[src/rtl/base_cntr_dump.sv]
// base_cntr_dump: sweeps counters 0..n-1 through a valid/ready read port and
// returns each (address, value) pair as a dump record on a second
// valid/ready port. Up to max_out read requests may be outstanding at the
// counter block. Read data is assumed to come back in request order.
//
// Ports
//   clk, reset               clock, synchronous active-high reset
//   i_start_v / i_start_r    dump request handshake (ready only when idle)
//   o_rd_v / o_rd_r / o_rd_a read request to the counter block
//   i_rd_v / i_rd_r / i_rd_d read data from the counter block
//   o_v / o_r / o_a / o_d    dump record (address, value)
//   o_last                   record carries address n-1
//   o_busy                   dump in progress
module base_cntr_dump #(
  parameter int width      = 32,
  parameter int n          = 2,
  parameter int addr_width = (n > 1) ? $clog2(n) : 1,
  parameter int max_out    = 2
) (
  input  logic                  clk,
  input  logic                  reset,
  input  logic                  i_start_v,
  output logic                  i_start_r,
  output logic                  o_rd_v,
  input  logic                  o_rd_r,
  output logic [addr_width-1:0] o_rd_a,
  input  logic                  i_rd_v,
  output logic                  i_rd_r,
  input  logic [width-1:0]      i_rd_d,
  output logic                  o_v,
  input  logic                  o_r,
  output logic [addr_width-1:0] o_a,
  output logic [width-1:0]      o_d,
  output logic                  o_last,
  output logic                  o_busy
);
  localparam int OW = $clog2(max_out + 1);
  localparam logic [addr_width-1:0] LAST_A = addr_width'(n - 1);
  localparam logic [OW-1:0]         MAX_O  = OW'(max_out);

  typedef enum logic [1:0] {IDLE, ISSUE, DRAIN} state_t;

  state_t                state_q, state_d;
  logic [addr_width-1:0] iss_a_q, iss_a_d;
  logic [addr_width-1:0] rsp_a_q, rsp_a_d;
  logic [OW-1:0]         out_q, out_d;
  logic                  v_q, v_d;
  logic [addr_width-1:0] a_q, a_d;
  logic [width-1:0]      d_q, d_d;
  logic                  last_q, last_d;

  logic start_x, rd_x, rsp_x, out_x, load, dec;

  assign i_start_r = (state_q == IDLE);
  assign o_busy    = (state_q != IDLE);
  assign o_rd_v    = (state_q == ISSUE) && (out_q < MAX_O);
  assign o_rd_a    = iss_a_q;
  // One-entry output register: accept data whenever it is empty or draining.
  assign i_rd_r    = ~v_q | o_r;
  assign o_v       = v_q;
  assign o_a       = a_q;
  assign o_d       = d_q;
  assign o_last    = last_q;

  assign start_x = i_start_v & i_start_r;
  assign rd_x    = o_rd_v & o_rd_r;
  assign rsp_x   = i_rd_v & i_rd_r;
  assign out_x   = v_q & o_r;
  // Responses seen while idle (e.g. left over from an abandoned dump) are
  // swallowed without producing a record.
  assign load    = rsp_x & o_busy;
  // Never underflow: stale responses after a reset must not wrap the count.
  assign dec     = rsp_x & (out_q != '0);

  always_comb begin
    state_d = state_q;
    iss_a_d = iss_a_q;
    rsp_a_d = rsp_a_q;
    out_d   = out_q;
    v_d     = v_q;
    a_d     = a_q;
    d_d     = d_q;
    last_d  = last_q;

    case (state_q)
      IDLE: begin
        if (start_x) begin
          state_d = ISSUE;
          iss_a_d = '0;
          rsp_a_d = '0;
        end
      end
      ISSUE: begin
        if (rd_x) begin
          iss_a_d = iss_a_q + addr_width'(1);
          if (iss_a_q == LAST_A) state_d = DRAIN;
        end
      end
      DRAIN: begin
        if (out_x && last_q) state_d = IDLE;
      end
      default: state_d = IDLE;
    endcase

    case ({rd_x, dec})
      2'b10:   out_d = out_q + OW'(1);
      2'b01:   out_d = out_q - OW'(1);
      default: out_d = out_q;
    endcase

    if (load) begin
      v_d     = 1'b1;
      a_d     = rsp_a_q;
      d_d     = i_rd_d;
      last_d  = (rsp_a_q == LAST_A);
      rsp_a_d = rsp_a_q + addr_width'(1);
    end else if (out_x) begin
      v_d = 1'b0;
    end
  end

  always_ff @(posedge clk) begin
    if (reset) begin
      state_q <= IDLE;
      iss_a_q <= '0;
      rsp_a_q <= '0;
      out_q   <= '0;
      v_q     <= 1'b0;
      a_q     <= '0;
      d_q     <= '0;
      last_q  <= 1'b0;
    end else begin
      state_q <= state_d;
      iss_a_q <= iss_a_d;
      rsp_a_q <= rsp_a_d;
      out_q   <= out_d;
      v_q     <= v_d;
      a_q     <= a_d;
      d_q     <= d_d;
      last_q  <= last_d;
    end
  end
endmodule
[config.mk]
export PLATFORM = ihp-sg13g2
export DESIGN_NAME = base_cntr_dump
export DESIGN_NICKNAME = d
export VERILOG_FILES = /design/src/rtl/base_cntr_dump.sv
export SDC_FILE = /design/constraint.sdc
export NUM_CORES = 1
export LEC_CHECK = 0
export ABC_AREA = 1
export BUFFER_PORTS_ARGS = -buffer_cell sg13g2_buf_2
export CAP_MARGIN = 30
export CORE_MARGIN = 25
export CORE_UTILIZATION = 56
export CTS_CLUSTER_DIAMETER = 60
export CTS_CLUSTER_SIZE = 5
export DETAILED_ROUTE_END_ITERATION = 12
export PLACE_DENSITY_LB_ADDON = 0.25
export SLEW_MARGIN = 20
export SYNTH_ARGS = -nofsm -noshare
export SYNTH_HDL_FRONTEND = slang
export SYNTH_SLANG_ARGS = --single-unit
[constraint.sdc]
create_clock -name clk -period 1.66 [get_ports clk]
set_input_delay 0.083 -clock clk [delete_from_list [all_inputs] [get_ports clk]]
set_output_delay 0.083 -clock clk [all_outputs]
set_load 0.1 [all_outputs]
==> metrics.md, run 1 <==
| Metric | Value |
|---|---|
| Yosys cell types | 23 |
| Pin count of the biggest net entering global routing | 9 |
| Tcrit/Tclk final | 0.754 |
| Site Rows | 21 |
| Max Clock Skew | about 0.0034 ns |
| RSZ-0062 raised after global routing | false |
| Tmin final | about 1.3 ns |
| Worst EP arrival | 1.34 ns |
| Tap Cells | 0 |
| Run status | complete, no violations |
| Clock Pin Slew Worst Setup and Hold Paths | ~0.04 ns |
| Crit Path Category | reg2reg |
| Max-slew headroom | 0.866 |
| Initial antenna violation count | 0 |
| Final #Nets | 370 |
| Clock Path Buffers | 2 |
| Hold WC Path Type | in2reg |
| P&R area growth vs syn | 22.5% |
| Worst-path cell chain | nand2_2 -> nand2_2 -> nor2_2 -> buf_1 -> nor2_2 -> nor3_2 |
| Slew @ Worst Pin | ~0.34 ns |
| PostCTS Resize Cnt | 0 |
| DRT iter0 DRCs | 107 |
| Root Buffer Master | buf_4 |
| Post-CTS Hold Fix Bufs | 0 |
| Seq/Total Area, Yosys | 0.497 |
| Critical Path RT | 1.75 ns |
| Pre-antenna DRT Iters | 4 |
| First-pass GRT wire length | ~11000 um |
| Syn Std Cell Area | about 4000 um^2 |
| Vias in the first global route | around 1700 |
| Max FO, Critical Path | 8 |
| I/O pin cnt | between 70 and 80 |
| CTS tree | done |
| Delay-heaviest family, CP | simple AND/OR/NAND/NOR gates |
| Fraction of layout cells with a size suffix above 1 | 0.548 |
| Vias/cell | between 4 and 5 |
| I/O Buffers | 77 |
| Slowest cell delay on critical path | slightly below 0.3 ns |
| Slowest CP cell | buf_1 |
| DRC violations left | 0 |
| Synth Instances | around 200 |
| Die Y | roughly 130 um |
| Setup crit end kind | register |
| TritonCTS Buffers | 9 |
| Ys Warns | 1 |
| DIE WIDTH | about 130 um |
| VDD IR max | 0.00554 V |
| Primary FF master, synth | dfrbpq_1 |
| Placed Area | between 4000 and 5000 um^2 |
| Setup Viol. Count Final | 0 |
| CTS H-tree lvls | 3 |
| CP Launch Type | register |
| Most frequent cells in the layout | buf_2, nor2_2, dfrbpq_1, tiehi, nor3_2 |
| Number of max-fanout violations in the final report | 0 |
| Core area | approximately 6600 um^2 |
| Skew-Pair Late Insertion Delay | 0.22 ns |
| Placer Congestion | 0.521 |
| Power Dens Cells | between 500 and 600 nW/um^2 |
| Number of setup buffers added after CTS | 0 |
| XOR/XNOR Fraction of Synth Area | 0.00368 |
| Number of diodes | 0 |
| Fmax | around 800 MHz |
| Clock sinks | 40 |
| DP HPWL | 6410 um |
| Max-slew violations | 0 |
| Vias | ~1600 |
| Gr usage total | 0.0594 |
| Setup tns final | 0 ns |
| Compound-Gate Fraction of Synth Area | 0.0244 |
| Main combinational cell family by area after synthesis | simple AND/OR/NAND/NOR gates |
| Max Cap Violations | 0 |
| Simple-gate share of the synthesized area | 0.363 |
| Final hold vios | 0 |
| Syn Area/Cell | around 20 um^2 |
| Final core occ | 0.733 |
| Wire per inst | approximately 23 um |
| Routed WL | approximately 7600 um |
| Post-route design area | 4830 um^2 |
| Static leakage | between 0.1 and 0.15 uW |
| Commonest non-fill, non-tap cell in the layout | buf_2 |
| GR Overflow Total | 0 |
| Mux cell area share after synthesis | 0 |
| Synthesized flop and latch total | 40 |
| CP Buf/Inv Count | 1 |
| Die Area | around 18000 um^2 |
| Detail Route Antenna Nets | 0 |
| Initial core utilization | 0.598 |
[registers in the layout, indices dropped and copies added, names as in the netlist]
register / flops
o_d: 32
out_q: 2
state_q: 2
o_last: 1
o_rd_a: 1
o_v: 1
rsp_a_q: 1
[tightest hold or removal path: cells and delay by family]
family                 cells  cell delay [ns]
buffers and inverters      1             0.06
and+or+nand+nor            2             0.09
[kinds of logic (layout without fill, tap and decap cells)]
| family | after synthesis | count (layout) |
|---|---|---|
| AND/OR/NAND/NOR | 126 | 126 |
| flip-flops | 40 | 40 |
| buffers and inverters | 24 | 113 |
| AO/OA/AOI/OAI | 10 | 10 |
| other | 1 | 40 |
| XOR/XNOR | 1 | 1 |
[layer usage]
| layer | part of all wire | up-vias | routed length [um] | global-route usage |
|---|---|---|---|---|
| Metal5 | 0 | - | 0 | 0 |
| Metal4 | 0.011 | 0 | 86 | 0 |
| Metal3 | 0.43 | 11 | 3300 | 0.0921 |
| Metal2 | 0.56 | 660 | 4250 | 0.152 |
| Metal1 | - | 896 | - | - |
[cell type report]
class,count,area [um^2]
flip-flops and latches,40,1960
multi-input cells,137,1540
repair buffers,92,807
tie cells,40,290
fillers,310,1760
clock buffers,9,131
inverters,12,99.8
[stage by stage]
stage                     total power (uW)  hold slack (ns)  worst slack [ns]  std cells
after floorplan                       1970            0.196             0.138        241
after CTS                             2470           0.0296             0.407        330
after detailed placement              2070            0.268             0.427        321
after global placement                2060            0.264             0.485        321
after global routing                  2540           0.0202             0.313        330
final                                 2450           0.0365             0.409        330
[synth_stat cells (2+ instances only)]
| master | instances | share of area |
|---|---|---|
| nor2_2 | 60 | 0.17 |
| dfrbpq_1 | 40 | 0.50 |
| nor3_2 | 29 | 0.12 |
| nor2_1 | 13 | 0.024 |
| inv_1 | 10 | 0.014 |
| nand2_1 | 9 | 0.017 |
| a21oi_1 | 8 | 0.018 |
| buf_16 | 6 | 0.069 |
| buf_1 | 4 | 0.0074 |
| nor3_1 | 4 | 0.0092 |
| nand2_2 | 3 | 0.0083 |
| nand3_1 | 3 | 0.0069 |
| nand4_1 | 2 | 0.0055 |
| nor2b_1 | 2 | 0.0046 |
[power breakdown]
group / internal [uW] / switching [uW]
registers: 1410 / 34.1
logic: 150 / 457
clock network: 199 / 204
[worst paths after layout]
kind	from	endpoint	slack (ns)	cells past startpoint
worst min-delay path	i_rd_d[0]	o_d[0]	0.04	3
worst min register to register	o_d[12]	o_d[12]	0.32	2
worst max-delay path	o_v	o_d[23]	0.41	6
worst max register to register	o_v	o_d[23]	0.41	6
No activity file was read; power rests on OpenSTA's default activity.
==> run 2, diff against run 1 <==
--- a/config.mk
+++ b/config.mk
@@ -9,7 +9,7 @@
 export BUFFER_PORTS_ARGS = -buffer_cell sg13g2_buf_2
 export CAP_MARGIN = 30
 export CORE_MARGIN = 25
-export CORE_UTILIZATION = 56
+export CORE_UTILIZATION = 52
 export CTS_CLUSTER_DIAMETER = 60
 export CTS_CLUSTER_SIZE = 5
 export DETAILED_ROUTE_END_ITERATION = 12
==> constraint.sdc (replaced) <==
create_clock -name clk -period 1.2 [get_ports clk]
set_input_delay 0.06 -clock clk [delete_from_list [all_inputs] [get_ports clk]]
set_output_delay 0.06 -clock clk [all_outputs]
set_load 0.1 [all_outputs]
==> run 2 against run 1 <==
Design area up 8.5%. Clock-buffer cell count up 7. Highest routed layer unchanged. Hold slack worse by 0.024 ns. Setup slack worse by 0.25 ns. Register-to-register slack worse by 0.25 ns. Combinational power up 46%. Sequential power up 38%. Cell count up 8.5%. Sequential share of layout area down 3.1 points.
==> metrics.md, run 2 (same netlist as run 1, synthesis figures left out) <==
| Metric | Value |
|---|---|
| Run status | complete, no violations |
| DRC violations left | 0 (unchanged) |
| Die Area | 18800 um^2 (+4.8%) |
| I/O Buffers | 77 (unchanged) |
| Wire per inst | 22.9 um (-1.2%) |
| VDD IR max | 0.00680 V (+23%) |
| Max-slew headroom | 0.908 (+0.0423) |
| Power Dens Cells | 675 nW/um^2 (+33%) |
| Tcrit/Tclk final | 0.871 (+0.117) |
| Clk pwr share | 0.185 (+0.021) |
| Initial antenna violation count | 0 (unchanged) |
| Number of diodes | 0 (unchanged) |
| CTS H-tree lvls | 3 (unchanged) |
| TritonCTS Buffers | 9 (unchanged) |
| DRT iter0 DRCs | 108 (+0.93%) |
| Gr usage total | 0.0570 (-0.00245) |
| Internal Power | 2530 uW (+44%) |
| Vias in the first global route | 1788 (+6.1%) |
| Max-slew violations | 0 (unchanged) |
| Commonest non-fill, non-tap cell in the layout | buf_2 |
| Tap Cells | 0 (unchanged) |
| CP Launch Type | register |
| Final setup margin | 0.155 ns (-0.254 ns) |
| Vias | 1703 (+8.7%) |
| DP HPWL | 6370 um (-0.50%) |
| Number of flip-flops under the largest register name | 32 (unchanged) |
| NetSw | 1000 uW (+44%) |
| Static leakage | 0.157 uW (+14%) |
| Crit Path Category | reg2reg |
| Delay-heaviest family, CP | buffers and inverters |
| Tmin final | 1.04 ns (-0.206 ns) |
| Number of max-fanout violations in the final report | 0 (unchanged) |
| Final hold vios | 0 (unchanged) |
| Core area | 7190 um^2 (+9.0%) |
| Pre-antenna DRT Iters | 4 (unchanged) |
| CTS tree | done |
| Sw frac | 0.284 (about the same) |
| First-pass GRT wire length | 11800 um (+3.3%) |
| Setup Viol. Count Final | 0 (unchanged) |
| Clock Pin Slew Worst Setup and Hold Paths | 0.05 ns (about the same) |
| Most frequent cells in the layout | buf_2, nor2_2, tiehi |
| Slowest CP cell | dfrbpq_1 |
| Final #Nets | 391 (+5.7%) |
| Max Cap Violations | 0 (unchanged) |
| Skew-Pair Late Insertion Delay | 0.23 ns (about the same) |
| CP Buf/Inv Count | 2 (+1) |
| Worst-path cell chain | nor2_2 -> nor2_2 -> buf_2 -> buf_2 -> nor2_2 -> nor3_2 |
| Metal3 WL | 3430 um (+3.8%) |
| Placer Congestion | 0.517 (-0.77%) |
| P&R area growth vs syn | 32.9% |
| Critical Path RT | 1.30 ns (-0.45 ns) |
| Vias/cell | 4.76 (+0.18%) |
| Clock Path Buffers | 2 (unchanged) |
| Most numerous cell on the critical path | nor2_2 |
| Fraction of layout cells with a size suffix above 1 | 0.536 (-0.0122) |
| Die Y | 137 um (+2.4%) |
| Routed WL | 8190 um (+7.2%) |
| Setup crit end kind | register |
| Slew @ Worst Pin | 0.229 ns (-0.106 ns) |
| Initial core utilization | 0.549 (-0.0494) |
| Max FO, Critical Path | 8 (unchanged) |
| Slowest cell delay on critical path | 0.23 ns (-0.06 ns) |
| Site Rows | 22 (+4.8%) |
| GR Overflow Total | 0 (unchanged) |
| Final core occ | 0.729 (-0.00344) |
| Max Clock Skew | 0.00617 ns (+0.00274 ns) |
| Pre-CTS setup slack | 0.110 ns (-0.317 ns) |
| Wire length on Metal2 | 4630 um (+8.9%) |
| Detail Route Antenna Nets | 0 (unchanged) |
| Pin count of the biggest net entering global routing | 9 (unchanged) |
| DIE WIDTH | 137 um (+2.4%) |
| Metal4 wire length | 127 um (+48%) |
| Reg power frac | 0.564 (-0.024) |
| RSZ-0062 raised after global routing | false |
| Fmax | 957 MHz (+20%) |
| I/O pin cnt | 78 (unchanged) |
| Root Buffer Master | buf_4 |
| Comb power frac | 0.251 (+0.003) |
| Clock sinks | 40 (unchanged) |
| Worst EP arrival | 1.14 ns (-0.20 ns) |
| Hold WC Path Type | in2reg |
-- run 2: changes by cell type in the layout (fill, tap and decap cells not counted), sizes merged --
cell	previous run	this run
buf	101	109
dlygate4sd3	0	20
-- run 2: layer usage --
| metal | share of wire | global-route usage |
|---|---|---|
| Metal4 | 0.016 | 0 |
| Metal2 | 0.57 | 0.145 |
| Metal3 | 0.42 | 0.0889 |
| Metal5 | 0 | 0 |
-- run 2: through the flow --
stage / hold WS (ns) / area (um^2) / TNS [ns] / cells / total power [uW]
2_1_floorplan: 0.173 / 4230 / -3.37 / 241 / 2730
3_5_place_dp: 0.245 / 4730 / 0 / 322 / 2870
4_1_cts: 0.00110 / 4960 / 0 / 341 / 3520
6_report: 0.0122 / 5240 / 0 / 358 / 3540
3_3_place_gp: 0.241 / 4730 / 0 / 322 / 2850
5_1_grt: 0.000336 / 5240 / 0 / 358 / 3670
-- run 2: worst register-to-register path, stage delays in order (launching register included) --
cell	delay, ns
dfrbpq_1	0.23
nor2_2	0.09
nor2_2	0.08
buf_2	0.16
buf_2	0.20
nor2_2	0.07
nor3_2	0.10
-- run 2: what timing repair did --
item                                    CTS  global route
gates resized for setup                   0             1
endpoints found under the setup margin    0             1
hold buffers                              3            17
hold endpoints to repair                  3            17
setup buffers                             0             0
-- run 2: final timing paths --
path         startpoint      end  slack [ns]  cells past startpoint
max reg2reg  state_q[0]  o_d[11]        0.16                      6
min          i_rd_d[27]  o_d[27]        0.01                      3
max          state_q[0]  o_d[11]        0.16                      6
min reg2reg     o_d[26]  o_d[26]        0.32                      2
-- run 2: layout make-up --
class	count	area, um^2
clock buffers	16	181
inverters	12	99.8
repair buffers	113	1160
tie cells	40	290
fillers	337	1950
flip-flops and latches	40	1960
multi-input cells	137	1540
-- run 2: power by group through the flow --
stage	Sequential, uW	Combinational, uW	Clock [uW]
final	1990	888	656
after global routing	2000	942	728
after CTS	1990	858	672
after detailed placement	2020	850	0
after global placement	2010	840	0
after floorplan	2350	378	0
==> run 3, diff against run 2 <==
--- a/config.mk
+++ b/config.mk
@@ -8,12 +8,13 @@
 export ABC_AREA = 1
 export BUFFER_PORTS_ARGS = -buffer_cell sg13g2_buf_2
 export CAP_MARGIN = 30
-export CORE_MARGIN = 25
+export CORE_MARGIN = 24
 export CORE_UTILIZATION = 52
 export CTS_CLUSTER_DIAMETER = 60
 export CTS_CLUSTER_SIZE = 5
 export DETAILED_ROUTE_END_ITERATION = 12
-export PLACE_DENSITY_LB_ADDON = 0.25
+export PLACE_DENSITY = 0.92
+export REMOVE_ABC_BUFFERS = 1
 export SLEW_MARGIN = 20
 export SYNTH_ARGS = -nofsm -noshare
 export SYNTH_HDL_FRONTEND = slang
==> run 3 against run 2 <==
Die area fell by 2.9%. Clock skew about the same. Critical path depth increased by 1. Largest cell class unchanged. Highest routed layer unchanged.
==> metrics.md, run 3 (same netlist as run 1, synthesis figures left out) <==
| Metric | Value |
|---|---|
| Clock Path Buffers | 2 (unchanged) |
| CP Launch Type | register |
| Setup tns final | 0 ns (unchanged) |
| Hold Path Stages | 3 (unchanged) |
| CP Buf/Inv Count | 3 (+1) |
| Clock Pin Slew Worst Setup and Hold Paths | 0.04 ns (about the same) |
| Placer Congestion | 0.556 (+7.4%) |
| Detail Route Antenna Nets | 0 (unchanged) |
| DP HPWL | 6560 um (+2.9%) |
| DRT iter0 DRCs | 69 (-36%) |
| Die Area | 18200 um^2 (-2.9%) |
| Worst-path cell chain | nor2_2 -> nor2_2 -> buf_8 -> inv_16 -> buf_1 -> nor2_2 -> nor3_2 |
| Final core occ | 0.699 (-0.0299) |
| Reg2Reg Depth | 7 (+1) |
| CTS tree | done |
| Fill cell count | 362 (+7.4%) |
| GR Overflow Total | 0 (unchanged) |
| Tcrit/Tclk final | 0.882 (+0.0112) |
| Hold WC Path Type | in2reg |
| Max Cap Violations | 0 (unchanged) |
| Run status | complete, no violations |
| Initial antenna violation count | 0 (unchanged) |
| CTS H-tree lvls | 3 (unchanged) |
| First-pass GRT wire length | 12300 um (+4.5%) |
| Wire length on Metal2 | 4420 um (-4.6%) |
| Most frequent cells in the layout | buf_2, nor2_2, dfrbpq_1, tiehi, nor3_2 |
| Crit. path cell count | 7 (+1) |
| Clock sinks | 40 (unchanged) |
| Site Rows | 22 (unchanged) |
| Internal Power | 2460 uW (-3.1%) |
| Pre-antenna DRT Iters | 4 (unchanged) |
| Critical Path RT | 1.29 ns (about the same) |
| Delay-heaviest family, CP | simple AND/OR/NAND/NOR gates |
| Max Clock Skew | 0.00646 ns (+0.000289 ns) |
| I/O Buffers | 77 (unchanged) |
| Max-slew headroom | 0.893 (-0.0153) |
| Skew-Pair Late Insertion Delay | 0.23 ns (about the same) |
| Slew @ Worst Pin | 0.268 ns (+0.0384 ns) |
| Placed insts | 323 (+0.31%) |
| Most numerous cell on the critical path | nor2_2 |
| Metal4 wire length | 15 um (-88%) |
| Slowest CP cell | dfrbpq_1 |
| Clk pwr share | 0.164 (-0.021) |
| Fin Hold WS | 0.0135 ns (+0.00126 ns) |
| Tmin final | 1.06 ns (+0.0134 ns) |
| Commonest non-fill, non-tap cell in the layout | buf_2 |
| Reg power frac | 0.581 (+0.017) |
| Final hold vios | 0 (unchanged) |
| VDD IR max | 0.00472 V (-31%) |
| Max FO, Critical Path | 8 (unchanged) |
| Static leakage | 0.164 uW (+4.4%) |
| I/O pin cnt | 78 (unchanged) |
| Fmax | 945 MHz (-1.3%) |
| RSZ-0062 raised after global routing | false |
| Number of max-fanout violations in the final report | 0 (unchanged) |
| Number of flip-flops under the largest register name | 32 (unchanged) |
| Comb power frac | 0.255 (+0.004) |
| Pin count of the biggest net entering global routing | 9 (unchanged) |
| Setup crit end kind | register |
| Routed WL | 8190 um (about the same) |
| Sw frac | 0.285 (+0.00136) |
| Power Dens Cells | 680 nW/um^2 (+0.72%) |
| Gr usage total | 0.0625 (+0.00556) |
| Vias | 1642 (-3.6%) |
| Vias/cell | 4.79 (+0.63%) |
| Final #Nets | 383 (-2.0%) |
| Number of setup buffers added after CTS | 0 (unchanged) |
| Post-CTS Hold Fix Bufs | 1 (-2) |
| Number of diodes | 0 (unchanged) |
| P&R area growth vs syn | 28.2% |
| Metal3 WL | 3760 um (+9.7%) |
| Die Y | 135 um (-1.5%) |
| PostCTS Resize Cnt | 0 (unchanged) |
| Crit Path Category | reg2reg |
| Worst EP arrival | 1.15 ns (about the same) |
| Core area | 7220 um^2 (+0.56%) |
| Final setup margin | 0.142 ns (-0.0134 ns) |
| Root Buffer Master | buf_4 |
| Post-Layout Cell Count | 343 (-4.2%) |
| TritonCTS Buffers | 9 (unchanged) |
| Slowest cell delay on critical path | 0.23 ns (about the same) |
| Wire per inst | 23.9 um (+4.5%) |
| Setup Viol. Count Final | 0 (unchanged) |
| Vias in the first global route | 1846 (+3.2%) |
| Initial core utilization | 0.546 (-0.00303) |
| Pre-CTS setup slack | 0.152 ns (+0.0420 ns) |
| Tap Cells | 0 (unchanged) |
| Max-slew violations | 0 (unchanged) |
| DIE WIDTH | 135 um (-1.5%) |
| Fraction of layout cells with a size suffix above 1 | 0.551 (+0.0147) |
| DRC violations left | 0 (unchanged) |
| NetSw | 980 uW (-2.4%) |
-- run 3: layout make-up --
type / count / area (um^2) / share of cell area
Clock buffer: 9 / 131 / 0.0259
Inverter: 12 / 99.8 / 0.0197
Multi-Input combinational cell: 137 / 1540 / 0.305
Sequential cell: 40 / 1960 / 0.388
Tie cell: 40 / 290 / 0.0575
Timing Repair Buffer: 105 / 1030 / 0.204
-- run 3: path summary, 6_finish.rpt --
| kind | start | endpoint | slack, ns |
|---|---|---|---|
| worst min register to register | rsp_a_q | o_last | 0.31 |
| worst max register to register | state_q[1] | o_d[0] | 0.14 |
| worst min-delay path | i_rd_d[1] | o_d[1] | 0.01 |
| worst max-delay path | state_q[1] | o_d[0] | 0.14 |
-- run 3: worst reg2reg max path, stage delays in order (launching register included) --
cell,delay [ns]
dfrbpq_1,0.23
nor2_2,0.13
nor2_2,0.07
buf_8,0.10
inv_16,0.03
buf_1,0.21
nor2_2,0.08
nor3_2,0.08
-- run 3: per-layer routing --
| layer | vias up | GRT usage | share of wire |
|---|---|---|---|
| Metal1 | 920 | - | - |
| Metal2 | 716 | 0.147 | 0.54 |
| Metal3 | 6 | 0.107 | 0.46 |
| Metal4 | 0 | 0 | 0.0018 |
| Metal5 | - | 0 | 0 |
-- run 3: metrics by stage --
step	total power (uW)	area, um^2
final	3440	5050
after global routing	3550	5050
after CTS	3430	4890
after detailed placement	2870	4740
after global placement	2850	4740
after floorplan	2650	3890
-- run 3: power by group through the flow --
| stage | clock [uW] | sequential [uW] | combinational (uW) |
|---|---|---|---|
| finish | 564 | 2000 | 876 |
| global route | 619 | 2000 | 929 |
| CTS | 574 | 2000 | 860 |
| detailed placement | 0 | 2020 | 855 |
| global placement | 0 | 2010 | 841 |
| floorplan | 0 | 2350 | 296 |
